The PDK used here is ASAP7 with modified .lib files: the timing, capacitance and power values were changed, while the .lef, .gds and wire RC files are unchanged. All results below are for the modified .lib, and differ from what the original PDK gives.

## config.mk

```make
export PLATFORM = asap7
export DESIGN_NAME = ov_dvp_capture
export DESIGN_NICKNAME = d
export VERILOG_FILES = /design/src/rtl/ov_dvp_capture.sv
export SDC_FILE = /design/constraint.sdc
export NUM_CORES = 1
export LEC_CHECK = 0
export BUFFER_PORTS_ARGS = -buffer_cell BUFx2_ASAP7_75t_R
export CAP_MARGIN = 10
export CORE_UTILIZATION = 45
export CORNER = WC
export CTS_BUF_LIST = BUFx4_ASAP7_75t_R
export CTS_CLUSTER_DIAMETER = 20
export DETAILED_ROUTE_END_ITERATION = 7
export PLACE_DENSITY = 0.68
export SLEW_MARGIN = 20
export SYNTH_ARGS = -nofsm -noshare
export SYNTH_HDL_FRONTEND = slang
export SYNTH_SLANG_ARGS = --single-unit
export WC_NLDM_LIB_FILES = /design/modified/asap7sc7p5t_AO_RVT_SS_nldm_211120.lib /design/modified/asap7sc7p5t_INVBUF_RVT_SS_nldm_220122.lib /design/modified/asap7sc7p5t_OA_RVT_SS_nldm_211120.lib /design/modified/asap7sc7p5t_SIMPLE_RVT_SS_nldm_211120.lib /design/modified/asap7sc7p5t_SEQ_RVT_SS_nldm_220123.lib
```

## constraint.sdc

```tcl
# times in ps, capacitances in fF
create_clock -name clk -period 2460 [get_ports clk]
set_clock_uncertainty 15 [all_clocks]
set_input_delay 492 -clock clk [delete_from_list [all_inputs] [get_ports clk]]
set_output_delay 492 -clock clk [all_outputs]
set_load 5 [all_outputs]
```

## src/rtl/ov_dvp_capture.sv

```systemverilog
// Camera-side frame buffer writer: assembles DVP RGB565 pixels, decimates DECIM x DECIM and
// emits 1-based linear write addresses (address 0 is reserved for "no pixel").
module ov_dvp_capture #(
    parameter int unsigned H_ACTIVE    = 640,
    parameter int unsigned V_ACTIVE    = 480,
    parameter int unsigned DECIM       = 4,
    parameter int unsigned SKIP_FRAMES = 2,
    parameter int unsigned ADDR_W      = 15
) (
    input  logic              clk,
    input  logic              reset,
    input  logic              cam_vsync,
    input  logic              cam_href,
    input  logic [7:0]        cam_data,
    output logic              wr_en,
    output logic [15:0]       wr_data,
    output logic [ADDR_W-1:0] wr_addr,
    output logic              frame_start,
    output logic              frame_done,
    output logic              line_err
);
    localparam int unsigned X_W  = $clog2(H_ACTIVE + 1);
    localparam int unsigned Y_W  = $clog2(V_ACTIVE + 1);
    localparam int unsigned S_W  = $clog2(SKIP_FRAMES + 2);
    localparam int unsigned D_SH = $clog2(DECIM);

    localparam logic [X_W-1:0]    X_MAX     = X_W'(H_ACTIVE);
    localparam logic [Y_W-1:0]    Y_MAX     = Y_W'(V_ACTIVE);
    localparam logic [X_W-1:0]    X_MASK    = X_W'(DECIM - 1);
    localparam logic [Y_W-1:0]    Y_MASK    = Y_W'(DECIM - 1);
    localparam logic [ADDR_W-1:0] ROW_PIX   = ADDR_W'(H_ACTIVE / DECIM);
    localparam logic [S_W-1:0]    SKIP_INIT = S_W'(SKIP_FRAMES);

    typedef enum logic [1:0] {StIdle, StSkip, StActive, StVblank} state_e;

    state_e            state_q, state_d;
    logic [S_W-1:0]    skip_q, skip_d;
    logic              start_d, done_d;

    logic              vs_q, hr_q, vs_prev, hr_prev;
    logic [7:0]        d_q;
    logic              vs_rise, vs_fall, hr_fall;

    logic [X_W-1:0]    x_q, x_d;
    logic [Y_W-1:0]    y_q, y_d;
    logic              phase_q, phase_d;
    logic [7:0]        hi_q, hi_d;
    logic              wr_en_d, err_d;
    logic [15:0]       wr_data_d;
    logic [ADDR_W-1:0] wr_addr_d, pix_addr;

    assign vs_rise = vs_q & ~vs_prev;
    assign vs_fall = ~vs_q & vs_prev;
    assign hr_fall = ~hr_q & hr_prev;

    assign pix_addr = ADDR_W'(y_q >> D_SH) * ROW_PIX + ADDR_W'(x_q >> D_SH) + ADDR_W'(1);

    always_comb begin
        state_d = state_q;
        skip_d  = skip_q;
        start_d = 1'b0;
        done_d  = 1'b0;
        unique case (state_q)
            StIdle: begin
                // A frame already running at reset is never captured: wait for its end.
                if (vs_rise) begin
                    state_d = StSkip;
                    skip_d  = SKIP_INIT;
                end
            end
            StSkip: begin
                if (vs_fall) begin
                    if (skip_q == '0) begin
                        state_d = StActive;
                        start_d = 1'b1;
                    end else begin
                        skip_d = skip_q - 1'b1;
                    end
                end
            end
            StActive: begin
                if (vs_rise) begin
                    state_d = StVblank;
                    done_d  = 1'b1;
                end
            end
            StVblank: begin
                if (vs_fall) begin
                    state_d = StActive;
                    start_d = 1'b1;
                end
            end
            default: state_d = StIdle;
        endcase
    end

    always_comb begin
        x_d       = x_q;
        y_d       = y_q;
        phase_d   = phase_q;
        hi_d      = hi_q;
        err_d     = line_err;
        wr_en_d   = 1'b0;
        wr_data_d = wr_data;
        wr_addr_d = wr_addr;
        if (start_d) begin
            x_d     = '0;
            y_d     = '0;
            phase_d = 1'b0;
        end else if (state_q == StActive) begin
            // Capture still runs in the cycle a vs_rise is seen, so a final byte is kept.
            if (hr_q) begin
                if (!phase_q) begin
                    hi_d    = d_q;
                    phase_d = 1'b1;
                end else begin
                    phase_d = 1'b0;
                    if (x_q < X_MAX) begin
                        x_d = x_q + 1'b1;
                    end
                    if ((x_q < X_MAX) && (y_q < Y_MAX) &&
                        ((x_q & X_MASK) == '0) && ((y_q & Y_MASK) == '0)) begin
                        wr_en_d   = 1'b1;
                        wr_data_d = {hi_q, d_q};
                        wr_addr_d = pix_addr;
                    end
                end
            end else if (hr_fall) begin
                x_d = '0;
                if (y_q < Y_MAX) begin
                    y_d = y_q + 1'b1;
                end
                if (phase_q) begin
                    phase_d = 1'b0;
                    err_d   = 1'b1;
                end
            end
        end
    end

    always_ff @(posedge clk or negedge reset) begin
        if (!reset) begin
            vs_q        <= 1'b0;
            hr_q        <= 1'b0;
            d_q         <= '0;
            vs_prev     <= 1'b0;
            hr_prev     <= 1'b0;
            state_q     <= StIdle;
            skip_q      <= '0;
            x_q         <= '0;
            y_q         <= '0;
            phase_q     <= 1'b0;
            hi_q        <= '0;
            wr_en       <= 1'b0;
            wr_data     <= '0;
            wr_addr     <= '0;
            frame_start <= 1'b0;
            frame_done  <= 1'b0;
            line_err    <= 1'b0;
        end else begin
            vs_q        <= cam_vsync;
            hr_q        <= cam_href;
            d_q         <= cam_data;
            vs_prev     <= vs_q;
            hr_prev     <= hr_q;
            state_q     <= state_d;
            skip_q      <= skip_d;
            x_q         <= x_d;
            y_q         <= y_d;
            phase_q     <= phase_d;
            hi_q        <= hi_d;
            wr_en       <= wr_en_d;
            wr_data     <= wr_data_d;
            wr_addr     <= wr_addr_d;
            frame_start <= start_d;
            frame_done  <= done_d;
            line_err    <= err_d;
        end
    end

endmodule

```

## asap7_excerpts/config.mk

```make
# Excerpt of asap7/config.mk
# The design's config.mk overrides what is set with ?=.
export DONT_USE_CELLS          = *x1p*_ASAP7* *xp*_ASAP7*
export DONT_USE_CELLS          += SDF* ICG*
export MIN_ROUTING_LAYER       ?= M2
export MIN_CLK_ROUTING_LAYER   ?= M4
export MAX_ROUTING_LAYER       ?= M7
```

## asap7_excerpts/tech.lef

```lef
# Excerpt of asap7/lef/asap7_tech_1x_201209.lef
LAYER M2
  TYPE ROUTING ;
  DIRECTION HORIZONTAL ;
  WIDTH 0.018 ;
  PITCH 0.045 0.036 ;
END M2
LAYER M3
  TYPE ROUTING ;
  DIRECTION VERTICAL ;
  PITCH 0.036 ;
  WIDTH 0.018 ;
END M3
LAYER M4
  TYPE ROUTING ;
  DIRECTION HORIZONTAL ;
  PITCH 0.048 ;
  WIDTH 0.024 ;
END M4
LAYER M5
  TYPE ROUTING ;
  DIRECTION VERTICAL ;
  PITCH 0.048 ;
  WIDTH 0.024 ;
END M5
LAYER M6
  TYPE ROUTING ;
  DIRECTION HORIZONTAL ;
  PITCH 0.064 ;
  WIDTH 0.032 ;
END M6
LAYER M7
  TYPE ROUTING ;
  DIRECTION VERTICAL ;
  PITCH 0.064 ;
  WIDTH 0.032 ;
  TYPE ROUTING ;
  DIRECTION VERTICAL ;
END M7
# Excerpt of asap7/lef/asap7sc7p5t_28_R_1x_220121a.lef
SITE asap7sc7p5t
  CLASS CORE ;
  SIZE 0.054 BY 0.270 ;
END asap7sc7p5t
```

## asap7_excerpts/setRC.tcl

```tcl
# Excerpt of asap7/setRC.tcl
# Resistance in kohm and capacitance in fF, per um of wire. Final timing uses extracted values instead.
set_layer_rc -layer M2 -resistance 4.62311E-02 -capacitance 1.84542E-01
set_layer_rc -layer M3 -resistance 3.63251E-02 -capacitance 1.53955E-01
set_layer_rc -layer M4 -resistance 2.03083E-02 -capacitance 1.89434E-01
set_layer_rc -layer M5 -resistance 1.93005E-02 -capacitance 1.71593E-01
set_layer_rc -layer M6 -resistance 1.18619E-02 -capacitance 1.76146E-01
set_layer_rc -layer M7 -resistance 1.25311E-02 -capacitance 1.47030E-01
set_wire_rc -signal -resistance 3.23151E-02 -capacitance 1.73323E-01
set_wire_rc -clock -resistance 5.13971E-02 -capacitance 1.44549E-01
```

## asap7_excerpts/modified/cells.lib

```liberty
/* Modified .lib (not the original ASAP7 values) */
/* Excerpt of the modified library that the flow read. Cells: for some kinds of gate, the type with
   the most total area after synthesis of the first run. It also covers part of the worst setup path
   after layout of the first run. Some of that path's arcs have their delay table, with only the
   index points near the path's slews and loads. Where several tables fit an arc's edges, the
   slowest sets its delay; tables that set no delay on this path are left out. The other tables are
   samples, cut to their first index points. Units and nominal conditions, the same in each file,
   are given once. Everything else is left out. */
/* /design/modified/asap7sc7p5t_AO_RVT_SS_nldm_211120.lib (modified) */
library (asap7sc7p5t_AO_RVT_SS_nldm_211120) {
  delay_model : table_lookup;
  capacitive_load_unit (1,ff);
  leakage_power_unit : "1pW";
  time_unit : "1ps";
  voltage_unit : "1V";
  nom_voltage : 0.63;
  lu_table_template (delay_template_7x7_x1) {
    variable_1 : input_net_transition;
    variable_2 : total_output_net_capacitance;
  }
  cell (AO21x1_ASAP7_75t_R) {
    area : 0.08748;
    leakage_power () {
      value : 3478.34;
    }
    pin (Y) {
      direction : output;
      function : "(A1 * A2) + (B)";
      max_capacitance : 46.08;
      timing () {
        related_pin : "B";
        timing_sense : positive_unate;
        timing_type : combinational;
        when : "(!A1 * A2)";
        cell_rise (delay_template_7x7_x1) {
          index_1 ("40, 80, 160");
          index_2 ("1.44, 2.88");
          values ( \
            "33.173, 41.983", \
            "40.6233, 49.4756", \
            "50.9308, 59.84" \
          );
        }
      }
    }
    pin (A1) {
      direction : input;
      capacitance : 0.550521;
    }
    pin (A2) {
      direction : input;
      capacitance : 0.56523;
    }
    pin (B) {
      direction : input;
      capacitance : 0.566181;
    }
  }
}
/* /design/modified/asap7sc7p5t_INVBUF_RVT_SS_nldm_220122.lib (modified) */
library (asap7sc7p5t_INVBUF_RVT_SS_nldm_211120) {
  lu_table_template (delay_template_7x7_x1) {
    variable_1 : input_net_transition;
    variable_2 : total_output_net_capacitance;
  }
  cell (BUFx2_ASAP7_75t_R) {
    area : 0.0729;
    leakage_power () {
      value : 2244.22;
    }
    pin (Y) {
      direction : output;
      function : "A";
      max_capacitance : 92.16;
      timing () {
        related_pin : "A";
        timing_sense : positive_unate;
        timing_type : combinational;
        cell_rise (delay_template_7x7_x1) {
          index_1 ("5, 10");
          index_2 ("1.44, 2.88, 5.76");
          values ( \
            "25.3834, 30.893, 40.94", \
            "27.3564, 32.8906, 42.8343" \
          );
        }
      }
    }
    pin (A) {
      direction : input;
      capacitance : 0.714165;
    }
  }
  cell (INVx1_ASAP7_75t_R) {
    area : 0.04374;
    leakage_power () {
      value : 749.587;
    }
    pin (Y) {
      direction : output;
      function : "!A";
      max_capacitance : 46.08;
      timing () {
        related_pin : "A";
        timing_sense : negative_unate;
        timing_type : combinational;
        cell_rise (delay_template_7x7_x1) {
          index_1 ("10, 20, 40, 80");
          index_2 ("0.72, 1.44, 2.88, 5.76");
          values ( \
            "12.4078, 17.4106, 27.2326, 46.7466", \
            "16.1226, 21.2305, 31.0745, 50.5656", \
            "21.3778, 28.4358, 39.1201, 58.6676", \
            "28.3337, 38.1616, 52.9194, 74.7708" \
          );
        }
      }
    }
    pin (A) {
      direction : input;
      capacitance : 0.688732;
    }
  }
}
/* /design/modified/asap7sc7p5t_OA_RVT_SS_nldm_211120.lib (modified) */
library (asap7sc7p5t_OA_RVT_SS_nldm_211120) {
  lu_table_template (delay_template_7x7_x1) {
    variable_1 : input_net_transition;
    variable_2 : total_output_net_capacitance;
  }
  power_lut_template (power_template_7x7_x1) {
    variable_1 : input_transition_time;
    variable_2 : total_output_net_capacitance;
  }
  cell (OA211x2_ASAP7_75t_R) {
    area : 0.11664;
    pin (Y) {
      direction : output;
      function : "(A1 * B * C) + (A2 * B * C)";
      max_capacitance : 92.16;
      timing () {
        related_pin : "C";
        timing_sense : positive_unate;
        timing_type : combinational;
        when : "(A1 * !A2 * B)";
        cell_rise (delay_template_7x7_x1) {
          index_1 ("20, 40");
          index_2 ("1.44, 2.88");
          values ( \
            "36.9269, 42.5327", \
            "40.3001, 45.8513" \
          );
        }
      }
    }
    pin (A1) {
      direction : input;
      capacitance : 0.524921;
    }
    pin (A2) {
      direction : input;
      capacitance : 0.558427;
    }
    pin (B) {
      direction : input;
      capacitance : 0.423333;
    }
    pin (C) {
      direction : input;
      capacitance : 0.435181;
    }
  }
  cell (OA21x2_ASAP7_75t_R) {
    area : 0.10206;
    leakage_power () {
      value : 2820.12;
    }
    pin (Y) {
      direction : output;
      function : "(A1 * B) + (A2 * B)";
      max_capacitance : 92.16;
      internal_power () {
        related_pin : "B";
        when : "(!A1 * A2)";
        rise_power (power_template_7x7_x1) {
          index_1 ("5, 10");
          index_2 ("1.44, 2.88, 5.76");
          values ( \
            "0.181703, 0.189685, 0.197122", \
            "0.179161, 0.186862, 0.194427" \
          );
        }
      }
    }
    pin (A1) {
      direction : input;
      capacitance : 0.595086;
    }
    pin (A2) {
      direction : input;
      capacitance : 0.629792;
    }
    pin (B) {
      direction : input;
      capacitance : 0.616665;
    }
  }
}
/* /design/modified/asap7sc7p5t_SIMPLE_RVT_SS_nldm_211120.lib (modified) */
library (asap7sc7p5t_SIMPLE_RVT_SS_nldm_211120) {
  lu_table_template (delay_template_7x7_x1) {
    variable_1 : input_net_transition;
    variable_2 : total_output_net_capacitance;
  }
  power_lut_template (power_template_7x7_x1) {
    variable_1 : input_transition_time;
    variable_2 : total_output_net_capacitance;
  }
  cell (AND2x2_ASAP7_75t_R) {
    area : 0.08748;
    leakage_power () {
      value : 2326.21;
    }
    pin (Y) {
      direction : output;
      function : "(A * B)";
      max_capacitance : 92.16;
    }
    pin (A) {
      direction : input;
      capacitance : 0.50567;
    }
    pin (B) {
      direction : input;
      capacitance : 0.554138;
    }
  }
  cell (AND4x1_ASAP7_75t_R) {
    area : 0.10206;
    pin (Y) {
      direction : output;
      function : "(A * B * C * D)";
      max_capacitance : 46.08;
      timing () {
        related_pin : "B";
        timing_sense : positive_unate;
        timing_type : combinational;
        cell_rise (delay_template_7x7_x1) {
          index_1 ("10, 20, 40");
          index_2 ("0.72, 1.44");
          values ( \
            "55.4895, 64.0449", \
            "58.3784, 67.017", \
            "64.6541, 73.0938" \
          );
        }
      }
    }
    pin (A) {
      direction : input;
      capacitance : 0.624959;
    }
    pin (B) {
      direction : input;
      capacitance : 0.577363;
    }
    pin (C) {
      direction : input;
      capacitance : 0.573259;
    }
    pin (D) {
      direction : input;
      capacitance : 0.594924;
    }
  }
  cell (FAx1_ASAP7_75t_R) {
    area : 0.20412;
    leakage_power () {
      value : 3046.51;
    }
    pin (CON) {
      direction : output;
      function : "(!A * !B) + (!A * !CI) + (!B * !CI)";
      max_capacitance : 46.08;
      timing () {
        related_pin : "B";
        timing_sense : negative_unate;
        timing_type : combinational;
        when : "(A * !CI)";
        cell_fall (delay_template_7x7_x1) {
          index_1 ("40, 80");
          index_2 ("2.88, 5.76");
          values ( \
            "64.1603, 94.1942", \
            "80.9105, 111.265" \
          );
        }
      }
    }
    pin (SN) {
      direction : output;
      function : "(A * B * !CI) + (A * !B * CI) + (!A * B * CI) + (!A * !B * !CI)";
      max_capacitance : 46.08;
    }
    pin (A) {
      direction : input;
      capacitance : 2.06815;
    }
    pin (B) {
      direction : input;
      capacitance : 2.26292;
    }
    pin (CI) {
      direction : input;
      capacitance : 1.7172;
    }
  }
  cell (NAND2x1_ASAP7_75t_R) {
    area : 0.08748;
    leakage_power () {
      value : 1764.43;
    }
    pin (Y) {
      direction : output;
      function : "(!A) + (!B)";
      max_capacitance : 46.08;
      timing () {
        related_pin : "A";
        timing_sense : negative_unate;
        timing_type : combinational;
        cell_rise (delay_template_7x7_x1) {
          index_1 ("20, 40, 80");
          index_2 ("0.72, 1.44");
          values ( \
            "18.29, 22.6087", \
            "24.3426, 29.2886", \
            "32.8673, 39.6179" \
          );
        }
      }
    }
    pin (A) {
      direction : input;
      capacitance : 0.887903;
    }
    pin (B) {
      direction : input;
      capacitance : 0.887466;
    }
  }
  cell (NOR2x1_ASAP7_75t_R) {
    area : 0.08748;
    leakage_power () {
      value : 2204.62;
    }
    pin (Y) {
      direction : output;
      function : "(!A * !B)";
      max_capacitance : 46.08;
      timing () {
        related_pin : "A";
        timing_sense : negative_unate;
        timing_type : combinational;
        cell_rise (delay_template_7x7_x1) {
          index_1 ("5, 10, 20");
          index_2 ("0.72, 1.44");
          values ( \
            "23.2876, 31.0533", \
            "26.0133, 33.8365", \
            "30.7317, 38.6134" \
          );
        }
      }
    }
    pin (A) {
      direction : input;
      capacitance : 1.28808;
    }
    pin (B) {
      direction : input;
      capacitance : 1.30925;
    }
  }
  cell (OR4x1_ASAP7_75t_R) {
    area : 0.10206;
    leakage_power () {
      value : 1549.43;
    }
    pin (Y) {
      direction : output;
      function : "(A) + (B) + (C) + (D)";
      max_capacitance : 46.08;
      timing () {
        related_pin : "A";
        timing_sense : positive_unate;
        timing_type : combinational;
        cell_rise (delay_template_7x7_x1) {
          index_1 ("5, 10, 20");
          index_2 ("0.72, 1.44, 2.88");
          values ( \
            "24.1665, 30.284, 42.0038", \
            "26.5157, 32.6344, 44.418", \
            "30.9483, 37.0796, 48.727" \
          );
        }
      }
    }
    pin (A) {
      direction : input;
      capacitance : 0.698025;
    }
    pin (B) {
      direction : input;
      capacitance : 0.642449;
    }
    pin (C) {
      direction : input;
      capacitance : 0.637375;
    }
    pin (D) {
      direction : input;
      capacitance : 0.661432;
    }
  }
  cell (TIEHIx1_ASAP7_75t_R) {
    area : 0.04374;
    leakage_power () {
      value : 2.33604;
    }
    pin (H) {
      direction : output;
      function : "1";
    }
  }
  cell (XNOR2x2_ASAP7_75t_R) {
    area : 0.16038;
    leakage_power () {
      value : 7084.71;
    }
    pin (Y) {
      direction : output;
      function : "(A * B) + (!A * !B)";
      max_capacitance : 92.16;
      timing () {
        related_pin : "A";
        timing_sense : negative_unate;
        timing_type : combinational;
        when : "!B";
        cell_fall (delay_template_7x7_x1) {
          index_1 ("160, 320");
          index_2 ("1.44, 2.88");
          values ( \
            "118.244, 126.058", \
            "145.079, 152.896" \
          );
        }
      }
      internal_power () {
        related_pin : "B";
        when : "!A";
        rise_power (power_template_7x7_x1) {
          index_1 ("5, 10, 20");
          index_2 ("1.44, 2.88, 5.76");
          values ( \
            "0.40611, 0.411904, 0.417513", \
            "0.402394, 0.408066, 0.413696", \
            "0.398728, 0.404433, 0.410091" \
          );
        }
      }
    }
    pin (A) {
      direction : input;
      capacitance : 1.32622;
    }
    pin (B) {
      direction : input;
      capacitance : 1.26242;
    }
  }
}
/* /design/modified/asap7sc7p5t_SEQ_RVT_SS_nldm_220123.lib (modified) */
library (asap7sc7p5t_SEQ_RVT_SS_nldm_220123) {
  lu_table_template (delay_template_7x7) {
    variable_1 : input_net_transition;
    variable_2 : total_output_net_capacitance;
  }
  power_lut_template (passive_power_template_7x1) {
    variable_1 : input_transition_time;
  }
  cell (DFFASRHQNx1_ASAP7_75t_R) {
    area : 0.37908;
    leakage_power () {
      value : 4845.31;
    }
    pin (QN) {
      direction : output;
      function : "IQN";
      max_capacitance : 46.08;
      timing () {
        related_pin : "CLK";
        timing_sense : non_unate;
        timing_type : rising_edge;
        cell_rise (delay_template_7x7) {
          index_1 ("20, 40");
          index_2 ("11.52, 23.04, 46.08");
          values ( \
            "163.711, 237.961, 385.814", \
            "170.7, 245.036, 392.446" \
          );
        }
      }
    }
    pin (CLK) {
      direction : input;
      capacitance : 0.451341;
      internal_power () {
        when : "(!D * !RESETN * !SETN * !QN)";
        rise_power (passive_power_template_7x1) {
          index_1 ("5, 10, 20");
          values ( \
            "0.403309, 0.400322, 0.395591" \
          );
        }
      }
    }
    pin (D) {
      direction : input;
      capacitance : 0.548923;
    }
    pin (RESETN) {
      direction : input;
      capacitance : 0.732186;
    }
    pin (SETN) {
      direction : input;
      capacitance : 1.06747;
    }
    ff (IQN,IQNN) {
      clear : "!SETN";
      clocked_on : "CLK";
      next_state : "!D";
      preset : "!RESETN";
    }
  }
}
```

# results with the modified .lib
-- Yosys cells after proc, flatten, opt, wreduce, memory -nomap -nowiden
Index checks and enable logic that the tools add are counted.
- multipliers: 1
- reduce and logical (&&, ||, !) cells: 20
- div/mod/pow operators: 0
- eq/ne operators: 12
- bitwise logic cells: 8
- order comparisons: 2
- $add $sub $neg: 5
- mux-type cells: 37
- shifts and indexed selects: 0
- operator list (operator ; count):
    10-bit two-way mux ; 6
    9-bit two-way mux ; 5
    2-bit two-way mux ; 8
    4-bit AND reduction ; 4
    15-bit by 1-bit adder with 15-bit output (second input constant) ; 1
    15-bit by 8-bit adder with 15-bit output ; 1
    1-bit two-way mux ; 15
    5-bit AND reduction ; 3
    2-bit inequality test (second input constant) ; 7
    10-bit by 1-bit adder with 10-bit output (second input constant) ; 1
    10-bit logical NOT ; 1
    10-bit < comparator (second input constant) ; 1
    7-bit by 3-bit multiplier with 10-bit output (second input constant) ; 1
    9-bit by 1-bit adder with 9-bit output (second input constant) ; 1
    9-bit logical NOT ; 1
    9-bit < comparator (second input constant) ; 1
    2-bit case mux with 4 select lines ; 1
    2-bit nonzero test ; 4
    3-bit by 2-bit inequality test with 1-bit output (second input constant) ; 2
    1-bit inverter ; 5
    2-bit equality test (second input constant) ; 2
    2-bit logical NOT ; 2
    2-bit case mux with 2 select lines ; 1
    1-bit bitwise AND ; 3
    other kinds (6) ; 8
- bits in read-only memories: 0
- bits in latches: 0
- logic and storage cells: 102
- output and inout bits: 35
- input port bits: 12
- bits in writable memories: 0
- memories: 0
- flip-flop bits (word level): 79

-- Longest topological paths before layout
Gate-level depths: netlist of the first run.
- depth in word-level cells: 9
- depth in mapped cells: 13

-- Worst setup path before layout of the first run
No wires, ideal clock.
- kind: register to register
- start: register y_q[3]
- end: register wr_addr[13]
- path slack: 1610.4 ps
- library setup time: 34.1 ps
- clock period less this slack: 849.6 ps
- path buffers: 1
- stages on the path, launching flop included: 14
- arrival time: 800.5 ps
- cells stage by stage: DFFASRHQNx1 BUFx2 XNOR2x2 OR3x1 INVx1 FAx1 XOR2x2 AO21x1 AND4x1 OA21x2 OA211x2 FAx1 NAND2x1 OA21x2
- word-level cells in the longest chain between the ends: 5
- RTL lines (item ; line ; RTL):
    start, declared ; 45 ; logic [Y_W-1:0] y_q, y_d;
    start signal, assigned ; 169 ; y_q <= y_d;
    parallel branches: the longest is 5 deep, another holds 15-bit by 8-bit adder with 15-bit output ; - ;
    end signal, assigned ; 174 ; wr_addr <= wr_addr_d;
    end, declared ; 17 ; output logic [ADDR_W-1:0] wr_addr,
Parallel ways; which one is timed is not known.
A chain may end at the register's enable or synchronous reset.

-- Worst setup path after layout of the first run
- start: register y_q[4]
- end: register wr_addr[13]
The elaborated chain is that of the path after synthesis.

-- Cells and area after synthesis of the first run, for the excerpt's cell types
- instances and area (cell ; count ; area of all instances (um^2)):
    DFFASRHQNx1 ; 79 ; 29.947
    XNOR2x2 ; 22 ; 3.528
    OA21x2 ; 32 ; 3.266
    NAND2x1 ; 34 ; 2.974
    INVx1 ; 63 ; 2.756
    AO21x1 ; 19 ; 1.662
    AND2x2 ; 18 ; 1.575
    NOR2x1 ; 18 ; 1.575
    BUFx2 ; 14 ; 1.021
    OR4x1 ; 10 ; 1.021
    FAx1 ; 4 ; 0.816
    OA211x2 ; 6 ; 0.700
    AND4x1 ; 3 ; 0.306
    TIEHIx1 ; 1 ; 0.044
    types not in the excerpt (18) ; 82 ; 9.229
    total ; 405 ; 60.420

-- Cell delays on the worst setup path of the routed design of the first run
Extracted parasitics: loads include the wires, and delays are computed at the effective capacitance, not at the whole load.
- kind: register to register
- launch clock arrival: 102.7 ps
- arc by arc (cell ; timing arc ; transitions ; wire delay to the input (ps) ; input slew (ps) ; output load (fF) ; arc delay (ps)):
    DFFASRHQNx1 ; CLK -> QN ; rise -> rise ; 0.0 ; 37.7 ; 15.48 ; 193.7
    XNOR2x2 ; A -> Y ; rise -> fall ; 4.1 ; 246.0 ; 2.11 ; 136.2
    INVx1 ; A -> Y ; fall -> rise ; 0.2 ; 37.7 ; 2.34 ; 34.1
    FAx1 ; B -> CON ; rise -> fall ; 0.1 ; 45.0 ; 4.66 ; 84.8
    XOR2x2 ; B -> Y ; fall -> rise ; 0.1 ; 141.7 ; 2.03 ; 117.1
    AO21x1 ; B -> Y ; rise -> rise ; 0.2 ; 40.0 ; 1.57 ; 33.9
    AND4x1 ; B -> Y ; rise -> rise ; 0.0 ; 28.1 ; 0.70 ; 60.6
    OA21x2 ; B -> Y ; rise -> rise ; 0.1 ; 29.5 ; 3.50 ; 39.0
    OA211x2 ; C -> Y ; rise -> rise ; 0.3 ; 30.1 ; 1.75 ; 39.8
    FAx1 ; CI -> SN ; rise -> fall ; 0.1 ; 21.7 ; 1.01 ; 83.6
    NAND2x1 ; A -> Y ; fall -> rise ; 0.1 ; 66.5 ; 0.74 ; 30.2
    OA21x2 ; B -> Y ; rise -> rise ; 0.1 ; 43.8 ; 0.66 ; 32.5
- arrival time: 993.8 ps
- required time: 2520.5 ps
- path slack: 1526.7 ps

# results with the modified .lib
==> results of run 1 <==
==> cell usage after synthesis, drive strengths merged <==
master and instances:
XOR2 6, AND4 3, AND3 18, NOR2 19, OA21 32, NOR3 1, AO21 19, NAND2 34
OAI21 7, FA 4, NAND3 2, AOI211 1, OR2 6, BUF 19, AND2 19, AOI21 13
OR5 7, OR3 8, AOI221 1, XNOR2 23, AO32 2, DFFASRHQN 79, MAJ 2, INV 63
TIEHI 1, OA211 6, OR4 10
==> cell type report <==
type	instances	area [um2]	share of cell area
clock buffers	9	0.919	0.0131
clock inverters	5	0.408	0.00582
inverters	63	2.76	0.0393
multi-input cells	243	26.2	0.373
flip-flops and latches	79	29.9	0.427
well taps	84	2.45	0.0349
tie cells	79	3.46	0.0493
repair buffers	52	4.05	0.0578
==> worst max-delay path: stages (launching register included) <==
cell,delay [ps]
DFFASRHQNx1,194
XNOR2x2,136
INVx1,34
FAx1,85
XOR2x2,117
AO21x1,34
AND4x1,61
OA21x2,39
OA211x2,40
FAx1,84
NAND2x1,30
OA21x2,33
==> power groups by stage <==
| stage | clock (mW) | sequential, mW | combinational (mW) |
|---|---|---|---|
| 2_1_floorplan | 0 | 0.0750 | 0.0368 |
| 3_3_place_gp | 0 | 0.0760 | 0.0450 |
| 3_5_place_dp | 0 | 0.0761 | 0.0454 |
| 4_1_cts | 0.0178 | 0.0746 | 0.0455 |
| 5_1_grt | 0.0190 | 0.0751 | 0.0471 |
| 6_report | 0.0175 | 0.0746 | 0.0451 |
==> per-layer routing <==
layer / wire, um / track usage / up-vias / part of all wire
M1: - / - / 1460 / -
M2: 376 / 0.159 / 2118 / 0.38
M3: 499 / 0.139 / 209 / 0.50
M4: 75 / 0.0207 / 47 / 0.076
M5: 40 / 0.0303 / 0 / 0.040
M6: 0 / 0 / 0 / 0
M7: 0 / 0 / - / 0
==> logic make-up after synthesis <==
group / Yosys count / share of synthesized area
buffers and inverters: 82 / 0.0707
DFF: 79 / 0.496
adders and majority gates: 6 / 0.0179
other: 1 / 0.000724
and+or+nand+nor: 127 / 0.196
xor gates and xnor gates: 29 / 0.0772
AOI/OAI and AO/OA: 81 / 0.142
==> sequential cells by signal (all words and copies together) (netlist names), 2 cells and up <==
register	count
d_q	8
hi_q	8
skip_q	2
state_q	2
wr_addr	15
wr_data	16
x_q	10
y_q	9
==> path summary, 6_finish.rpt <==
kind	cells past startpoint	from	to	slack (ps)
min in group asynchronous	1	reset	wr_data[13]	406
max reg2reg	11	y_q[4]	wr_addr[13]	1527
max in group asynchronous	2	reset	y_q[7]	1815
min	1	d_q[1]	hi_q[1]	64
min reg2reg	1	d_q[1]	hi_q[1]	64
max	11	y_q[4]	wr_addr[13]	1527
==> flow_metrics.py, run 1 <==
metrics = {
    "run_status": {
        "outcome": "finished, final reports clean",
    },
    "place": {
        "gp_congestion": 0.560,
        "dpl_cell_area_um2": 68.3,
        "dp_slack_ps": 1475,
        "dp_hpwl_um": 731,
        "dp_cells": 596,
        "port_buffers": 46,
    },
    "clock_tree": {
        "ctsHoldBuffers": 0,
        "post-cts-setup-buffers": 0,
        "clock_latency_ps": 105,
        "htree_levels": 3,
        "cts.path.max_buffers": 2,
        "cts_root_buf": "BUFx4",
        "clkTransAtPathRegs_ps": 41,
        "cts_tree": "done",
        "cts_resized": 0,
        "clkSinkCount": 79,
        "numCtsBuffers": 9,
    },
    "worst_setup_path": {
        "worstPathRequired_ps": 2520,
        "startpoint_type": "flop",
        "crit_path_end_kind": "flop",
        "arrival_ps": 994,
        "path_class": "reg -> reg",
        "cp_max_fo": 16,
    },
    "grt": {
        "grt_max_degree": 51,
        "grt_overflow": 0,
        "track_usage": 0.0708,
        "grt_pass1_wl_um": 1680,
        "grt_pass1_vias": 3641,
    },
    "synth": {
        "yosys.cell_types.count": 32,
        "syn-cell-area_um2": 60.4,
        "syn_avg_cell_area_um2": 0.149,
        "synth.top_cell.area_share": 0.496,
        "synth-seq-cells": 79,
        "yosys_warnings": 1,
        "yosysSeqAreaShare": 0.496,
        "synth_area_leaders": "DFFASRHQNx1 (50%), XNOR2x2 (5.8%), OA21x2 (5.4%)",
        "synth_top_area_cell": "DFFASRHQNx1",
        "synthCells": 405,
    },
    "power": {
        "comb_power_share": 0.329,
        "power_uw": 137,
        "power.switching_uw": 40.4,
        "p_leak_nw": 971,
        "p_int_uw": 95.9,
        "switching_share": 0.294,
        "power_frac_clock": 0.128,
        "vdd_ir_drop_max_uv": 480,
        "seqPwrFrac": 0.543,
        "power.density_nw_per_um2": 1960,
    },
    "sta": {
        "fin_crit_sh": 0.379,
        "period_minus_slack_ps": 933,
        "tightest_slew_ps": 246,
        "max_freq_mhz": 1070,
        "drv_slew": 0,
        "hold_viol": 0,
        "maxSlewHeadroom": 0.231,
        "setup_ws_ps": 1527,
        "fin_tns_setup_ps": 0,
        "finalSetupViolCount": 0,
        "rsz0062_at_grt": "no",
        "hold_ws_ps": 63.8,
    },
    "routing": {
        "antenna_left": 0,
        "drt_iter0_drc": 95,
        "drc": 0,
        "drt-total-wl_um": 991,
        "wl_per_cell_um": 1.61,
        "dr.pass1.iters": 2,
        "num_vias": 3834,
        "routed_via_density": 6.24,
    },
    "floorplan": {
        "die_area_um2": 185,
        "die_h_um": 13.6,
        "rows": 42,
        "start_util": 0.461,
        "core-area_um2": 131,
        "io-pin-count": 47,
        "die_w_um": 13.6,
    },
    "finish": {
        "design_area_um2": 70.1,
        "finalNonFillerCells": 614,
        "drive_gt1_frac": 0.302,
        "n_antenna_cell": 0,
        "nNetsFinal": 543,
        "syn_to_final_growth_pct": 16.1,
        "finish.utilization": 0.535,
        "nFillCells": 689,
        "final_cell_mix": "DFFASRHQNx1 (79), TIEHIx1 (79), INVx1 (63), BUFx2 (47), NAND2x1 (34)",
    },
    "worst_hold_path": {
        "hold_class": "reg -> reg",
    },
    "job": {
        "maxCapViolations": 0,
    },
}
No activity file was read; power rests on OpenSTA's default activity.
==> inputs of run 2 (changes only) <==
--- a/config.mk
+++ b/config.mk
@@ -5,6 +5,7 @@
 export SDC_FILE = /design/constraint.sdc
 export NUM_CORES = 1
 export LEC_CHECK = 0
+export ABC_AREA = 1
 export BUFFER_PORTS_ARGS = -buffer_cell BUFx2_ASAP7_75t_R
 export CAP_MARGIN = 10
 export CORE_UTILIZATION = 45
==> constraint.sdc (replaced) <==
# times in ps, capacitances in fF
create_clock -name clk -period 920 [get_ports clk]
set_clock_uncertainty 15 [all_clocks]
set_input_delay 184 -clock clk [delete_from_list [all_inputs] [get_ports clk]]
set_output_delay 184 -clock clk [all_outputs]
set_load 5 [all_outputs]
# results with the modified .lib
==> run 2 against run 1 <==
Effect of this change:
- worst hold slack worse by 4.4 ps
- core utilization is 1.1 points lower
- largest power group unchanged
- non-clock buffer count is 1 lower
- synthesized cell count is 25% higher
- register-to-register slack worse by 1400 ps
- highest routed layer unchanged
==> flow_metrics.py, run 2 <==
metrics = {
    "synth": {
        "synth_area_leaders": "DFFASRHQNx1 (44%), NAND2x1 (17%), OAI21x1 (6.2%)",
        "syn_avg_cell_area_um2": 0.134,
        "syn-cell-area_um2": 67.4,
        "yosys.cell_types.count": 30,
        "synth_top_area_cell": "DFFASRHQNx1",
        "synth.top_cell.area_share": 0.444,
        "synth_flop_cell": "DFFASRHQNx1",
        "yosysSeqAreaShare": 0.444,
        "async_reset_ff_frac": 1.00,
        "synth_common_cells": "NAND2x1 (131), INVx1 (95), DFFASRHQNx1 (79), OAI21x1 (36), OA21x2 (32)",
        "synth.most_common_cell": "NAND2x1",
        "yosys_warnings": 1,
        "synth-seq-cells": 79,
        "synthCells": 505,
    },
    "finish": {
        "final_common_cell": "NAND2x1",
        "drive_gt1_frac": 0.216,
        "ff_latch_area_um2": 29.9,
        "largest_register": "wr_data",
        "nNetsFinal": 650,
        "nFillCells": 830,
        "n_antenna_cell": 0,
        "design_area_um2": 77.7,
        "largestRegisters": "wr_data (16), wr_addr (15), x_q (10)",
        "finalNonFillerCells": 728,
        "final_cell_mix": "NAND2x1 (131), INVx1 (95), DFFASRHQNx1 (79), TIEHIx1 (79), BUFx2 (50)",
        "finish.utilization": 0.524,
        "multi_input_area_um2": 31.3,
        "syn_to_final_growth_pct": 15.2,
        "largest_reg_flops": 16,
    },
    "sta": {
        "maxSlewHeadroom": 0.302,
        "fin_crit_sh": 0.860,
        "rsz0062_at_grt": "no",
        "hold_ws_ps": 59.4,
        "max_freq_mhz": 1260,
        "drv_slew": 0,
        "setup_ws_ps": 129,
        "period_minus_slack_ps": 791,
        "hold_viol": 0,
        "tightest_slew_ps": 223,
        "finalSetupViolCount": 0,
        "fin_tns_setup_ps": 0,
    },
    "grt": {
        "grt_overflow": 0,
        "track_usage": 0.0699,
        "grt_pass1_wl_um": 1830,
        "grt_max_degree": 57,
        "grt_pass1_vias": 4129,
    },
    "clock_tree": {
        "htree_levels": 3,
        "cts_resized": 0,
        "post-cts-setup-buffers": 0,
        "clkSinkCount": 79,
        "ctsHoldBuffers": 0,
        "numCtsBuffers": 9,
        "cts_root_buf": "BUFx4",
        "clkTransAtPathRegs_ps": 40,
        "cts.path.max_buffers": 2,
        "clock_latency_ps": 105,
        "cts_tree": "done",
    },
    "place": {
        "port_buffers": 46,
        "dpl_cell_area_um2": 76.3,
        "dp_hpwl_um": 823,
        "dp_cells": 713,
        "dp_slack_ps": 136,
        "gp_congestion": 0.526,
    },
    "power": {
        "vdd_ir_drop_max_uv": 1350,
        "power.density_nw_per_um2": 4920,
        "p_leak_nw": 1030,
        "power_uw": 382,
    },
    "routing": {
        "wl_per_cell_um": 1.45,
        "drt-total-wl_um": 1060,
        "routed_via_density": 5.89,
        "num_vias": 4288,
        "wl_m2_um": 430,
        "drt_iter0_drc": 82,
        "drc": 0,
        "dr.pass1.iters": 3,
        "wl_m4_um": 67,
        "wl_m3_um": 523,
        "antenna_left": 0,
    },
    "worst_setup_path": {
        "startpoint_type": "flop",
        "path_class": "reg -> reg",
        "cp_max_fo": 7,
        "reg2regPathDepth": 15,
        "arrival_ps": 852,
        "crit_path_end_kind": "flop",
        "worstPathRequired_ps": 981,
    },
    "floorplan": {
        "start_util": 0.455,
        "rows": 45,
        "core-area_um2": 148,
        "die_w_um": 14.2,
        "io-pin-count": 47,
        "die_h_um": 14.2,
        "die_area_um2": 203,
    },
    "job": {
        "maxCapViolations": 0,
    },
    "worst_hold_path": {
        "hold_class": "in -> reg",
        "holdPathStages": 1,
    },
    "run_status": {
        "outcome": "finished, final reports clean",
    },
}
[run 2: cell count changes after synthesis, moves of 6 or more]
cell,previous run,this run
NAND3x1,2,12
OAI21x1,7,36
BUFx2,14,3
NAND2x1,34,131
INVx1,63,95
AND2x2,18,6
AND3x1,18,3
INVx2,0,13
OR3x1,8,18
NOR2x1,18,3
OR4x1,10,0
OR5x1,7,0
NAND2x2,0,6
XNOR2x2,22,2
[run 2: cell families after synthesis]
family	share of synthesized area
compound gates	0.175
xor+xnor	0.0214
fa+ha+maj	0.0121
buf+inv	0.0908
flops	0.444
other cells	0.000649
simple gates	0.256
[run 2: area by class of cell]
class / count / share of cell area
tap: 90 / 0.0338
multi-input combinational: 303 / 0.403
clock buffer: 11 / 0.0144
inverter: 111 / 0.0662
clock inverter: 4 / 0.00432
timing repair buffer: 51 / 0.0482
sequential: 79 / 0.385
tie: 79 / 0.0445
[run 2: worst paths after layout]
kind / start / to / slack (ps)
worst max-delay path: y_q[6] / wr_addr[13] / 129
worst min-delay path: cam_vsync / vs_q / 59
worst max register to register: y_q[6] / wr_addr[13] / 129
worst min register to register: d_q[7] / hi_q[7] / 62
max in group asynchronous: reset / y_q[3] / 578
min in group asynchronous: reset / wr_en / 102
[run 2: where the power goes]
group / total [mW] / switching, mW / internal, mW
Clock: 0.0492 / 0.0291 / 0.0200
Sequential: 0.198 / 0.0139 / 0.184
Combinational: 0.135 / 0.0780 / 0.0560
Total: 0.382 / 0.121 / 0.260
[run 2: critical path, stage by stage, from the launching register on]
cell and delay, ps:
DFFASRHQNx1 144, INVx2 49, NAND2x1 42, NAND2x1 39, FAx1 91, INVx1 39
NAND3x1 32, NAND2x1 23, NAND3x1 37, INVx2 28, NAND2x1 30, AO21x1 30
INVx1 19, FAx1 84, NAND2x1 29, OA21x2 31
[run 2: per-layer routing]
metal,up-vias,track usage,part of all wire
M5,0,0.0248,0.036
M2,2386,0.158,0.41
M6,0,0,0
M4,46,0.0246,0.063
M3,142,0.137,0.49
M7,-,0,0
M1,1714,-,-
==> inputs of run 3 (changes only) <==
==> constraint.sdc (replaced) <==
# times in ps, capacitances in fF
create_clock -name clk -period 920 [get_ports clk]
set_clock_uncertainty 15 [all_clocks]
set_input_delay 46 -clock clk [delete_from_list [all_inputs] [get_ports clk]]
set_output_delay 46 -clock clk [all_outputs]
set_load 5 [all_outputs]
# results with the modified .lib
==> run 3 against run 2 <==
Effect of this change:
- global-route usage rose by 0.15 points
- die area is the same
- fmax is essentially flat
- cell area increased by 4.1%
- critical path depth unchanged
- largest power group unchanged
- highest routed layer unchanged
==> flow_metrics.py, run 3 (synthesis results as in run 2) <==
metrics = {
    "floorplan": {
        "die_area_um2": 203,
        "start_util": 0.455,
        "core-area_um2": 148,
        "rows": 45,
        "die_w_um": 14.2,
        "die_h_um": 14.2,
        "io-pin-count": 47,
    },
    "clock_tree": {
        "clkSinkCount": 79,
        "cts.path.max_buffers": 2,
        "cts_resized": 0,
        "cts_tree": "done",
        "numCtsBuffers": 9,
        "post-cts-setup-buffers": 0,
        "clkTransAtPathRegs_ps": 40,
        "cts_root_buf": "BUFx4",
        "ctsHoldBuffers": 34,
        "htree_levels": 3,
        "clock_latency_ps": 105,
    },
    "finish": {
        "final_common_cell": "NAND2x1",
        "drive_gt1_frac": 0.265,
        "finalNonFillerCells": 770,
        "largest_register": "wr_data",
        "n_antenna_cell": 0,
        "final_cell_mix": "NAND2x1 (131), INVx1 (95), BUFx2 (90), DFFASRHQNx1 (79), TIEHIx1 (79)",
        "largestRegisters": "wr_data (16), wr_addr (15), x_q (10)",
        "syn_to_final_growth_pct": 20.0,
        "nFillCells": 835,
        "design_area_um2": 80.9,
        "nNetsFinal": 692,
        "largest_reg_flops": 16,
    },
    "worst_setup_path": {
        "crit_path_frequent_cell": "NAND2x1",
        "critPathMaxStageDelay_ps": 144,
        "cp_top_family": "simple AND/OR/NAND/NOR gates",
        "cp_cell_sequence": "INVx2, NAND2x1, NAND2x1, FAx1, INVx1, NAND3x1, NAND2x1, NAND3x1, INVx2, NAND2x1, AO21x1, INVx1, FAx1, NAND2x1, OA21x2",
        "cp_max_fo": 7,
        "reg2regPathDepth": 15,
        "slowest_stage": "DFFASRHQNx1",
        "crit_path_end_kind": "flop",
        "arrival_ps": 852,
        "path_class": "reg -> reg",
        "crit_cells": 15,
        "startpoint_type": "flop",
        "worstPathRequired_ps": 981,
        "crit_buf_inv": 4,
    },
    "routing": {
        "drt-total-wl_um": 1100,
        "drt_iter0_drc": 89,
        "antenna_left": 0,
        "drc": 0,
        "num_vias": 4455,
        "wl_per_cell_um": 1.42,
        "routed_via_density": 5.79,
        "dr.pass1.iters": 3,
    },
    "grt": {
        "grt_max_degree": 33,
        "grt_pass1_wl_um": 1870,
        "grt_overflow": 0,
        "track_usage": 0.0715,
        "grt_pass1_vias": 4227,
    },
    "sta": {
        "drv_slew": 0,
        "fin_crit_sh": 0.860,
        "rsz0062_at_grt": "no",
        "period_minus_slack_ps": 791,
        "maxSlewHeadroom": 0.321,
        "finalSetupViolCount": 0,
        "tightest_slew_ps": 217,
        "fin_tns_setup_ps": 0,
        "hold_viol": 0,
        "max_freq_mhz": 1260,
    },
    "run_status": {
        "outcome": "finished, final reports clean",
    },
    "place": {
        "gp_congestion": 0.526,
        "dp_cells": 713,
        "dp_hpwl_um": 823,
        "dpl_cell_area_um2": 76.3,
        "port_buffers": 46,
    },
    "worst_hold_path": {
        "holdPathStages": 4,
        "hold_class": "in -> reg",
    },
    "power": {
        "vdd_ir_drop_max_uv": 1340,
        "p_leak_nw": 1090,
        "power.density_nw_per_um2": 4760,
    },
    "job": {
        "maxCapViolations": 0,
    },
}
==> run 3: cell count changes in the layout (fill, tap and decap cells not counted), sizes merged <==
cell	before	now
BUF	62	104
==> run 3: worst paths after layout <==
check	startpoint	slack, ps	endpoint
worst min register to register	d_q[7]	62	hi_q[7]
worst min-delay path	cam_href	6	hr_q
min in group asynchronous	reset	14	x_q[6]
worst max-delay path	y_q[6]	129	wr_addr[13]
worst max register to register	y_q[6]	129	wr_addr[13]
max in group asynchronous	reset	707	y_q[3]
==> run 3: cell type report <==
class | count | area (um2) | area share
clock inverters | 4 | 0.335 | 0.00414
multi-input cells | 303 | 31.3 | 0.387
tie cells | 79 | 3.46 | 0.0427
well taps | 90 | 2.62 | 0.0324
inverters | 111 | 5.15 | 0.0636
repair buffers | 93 | 6.95 | 0.0859
clock buffers | 11 | 1.12 | 0.0139
flip-flops and latches | 79 | 29.9 | 0.370
==> run 3: routing by layer <==
metal | track usage | part of all wire | up-vias | routed length (um)
M2 | 0.161 | 0.39 | 2446 | 431
M5 | 0.0252 | 0.037 | 0 | 41
M1 | - | - | 1798 | -
M6 | 0 | 0 | 0 | 0
M7 | 0 | 0 | - | 0
M3 | 0.140 | 0.50 | 165 | 545
M4 | 0.0252 | 0.071 | 46 | 78
==> run 3: metrics by stage <==
stage	worst slack, ps	hold slack [ps]	utilization	power, mW
2_1_floorplan	176	2.75	-	0.313
3_3_place_gp	148	39.0	0.514	0.337
3_5_place_dp	136	39.0	0.514	0.338
4_1_cts	129	1.95	0.541	0.387
5_1_grt	80.8	0.529	0.546	0.397
6_report	129	6.37	0.546	0.385
==> run 3: tightest hold or removal path, stage by stage <==
cell   delay (ps)
BUFx2          24
BUFx2          28
BUFx2          28
BUFx2          28
==> run 3: power by group <==
group	total, mW	internal (mW)	switching, mW	leakage [nW]
Combinational	0.138	0.0580	0.0789	850
Sequential	0.198	0.184	0.0139	208
Clock	0.0491	0.0200	0.0291	27.2
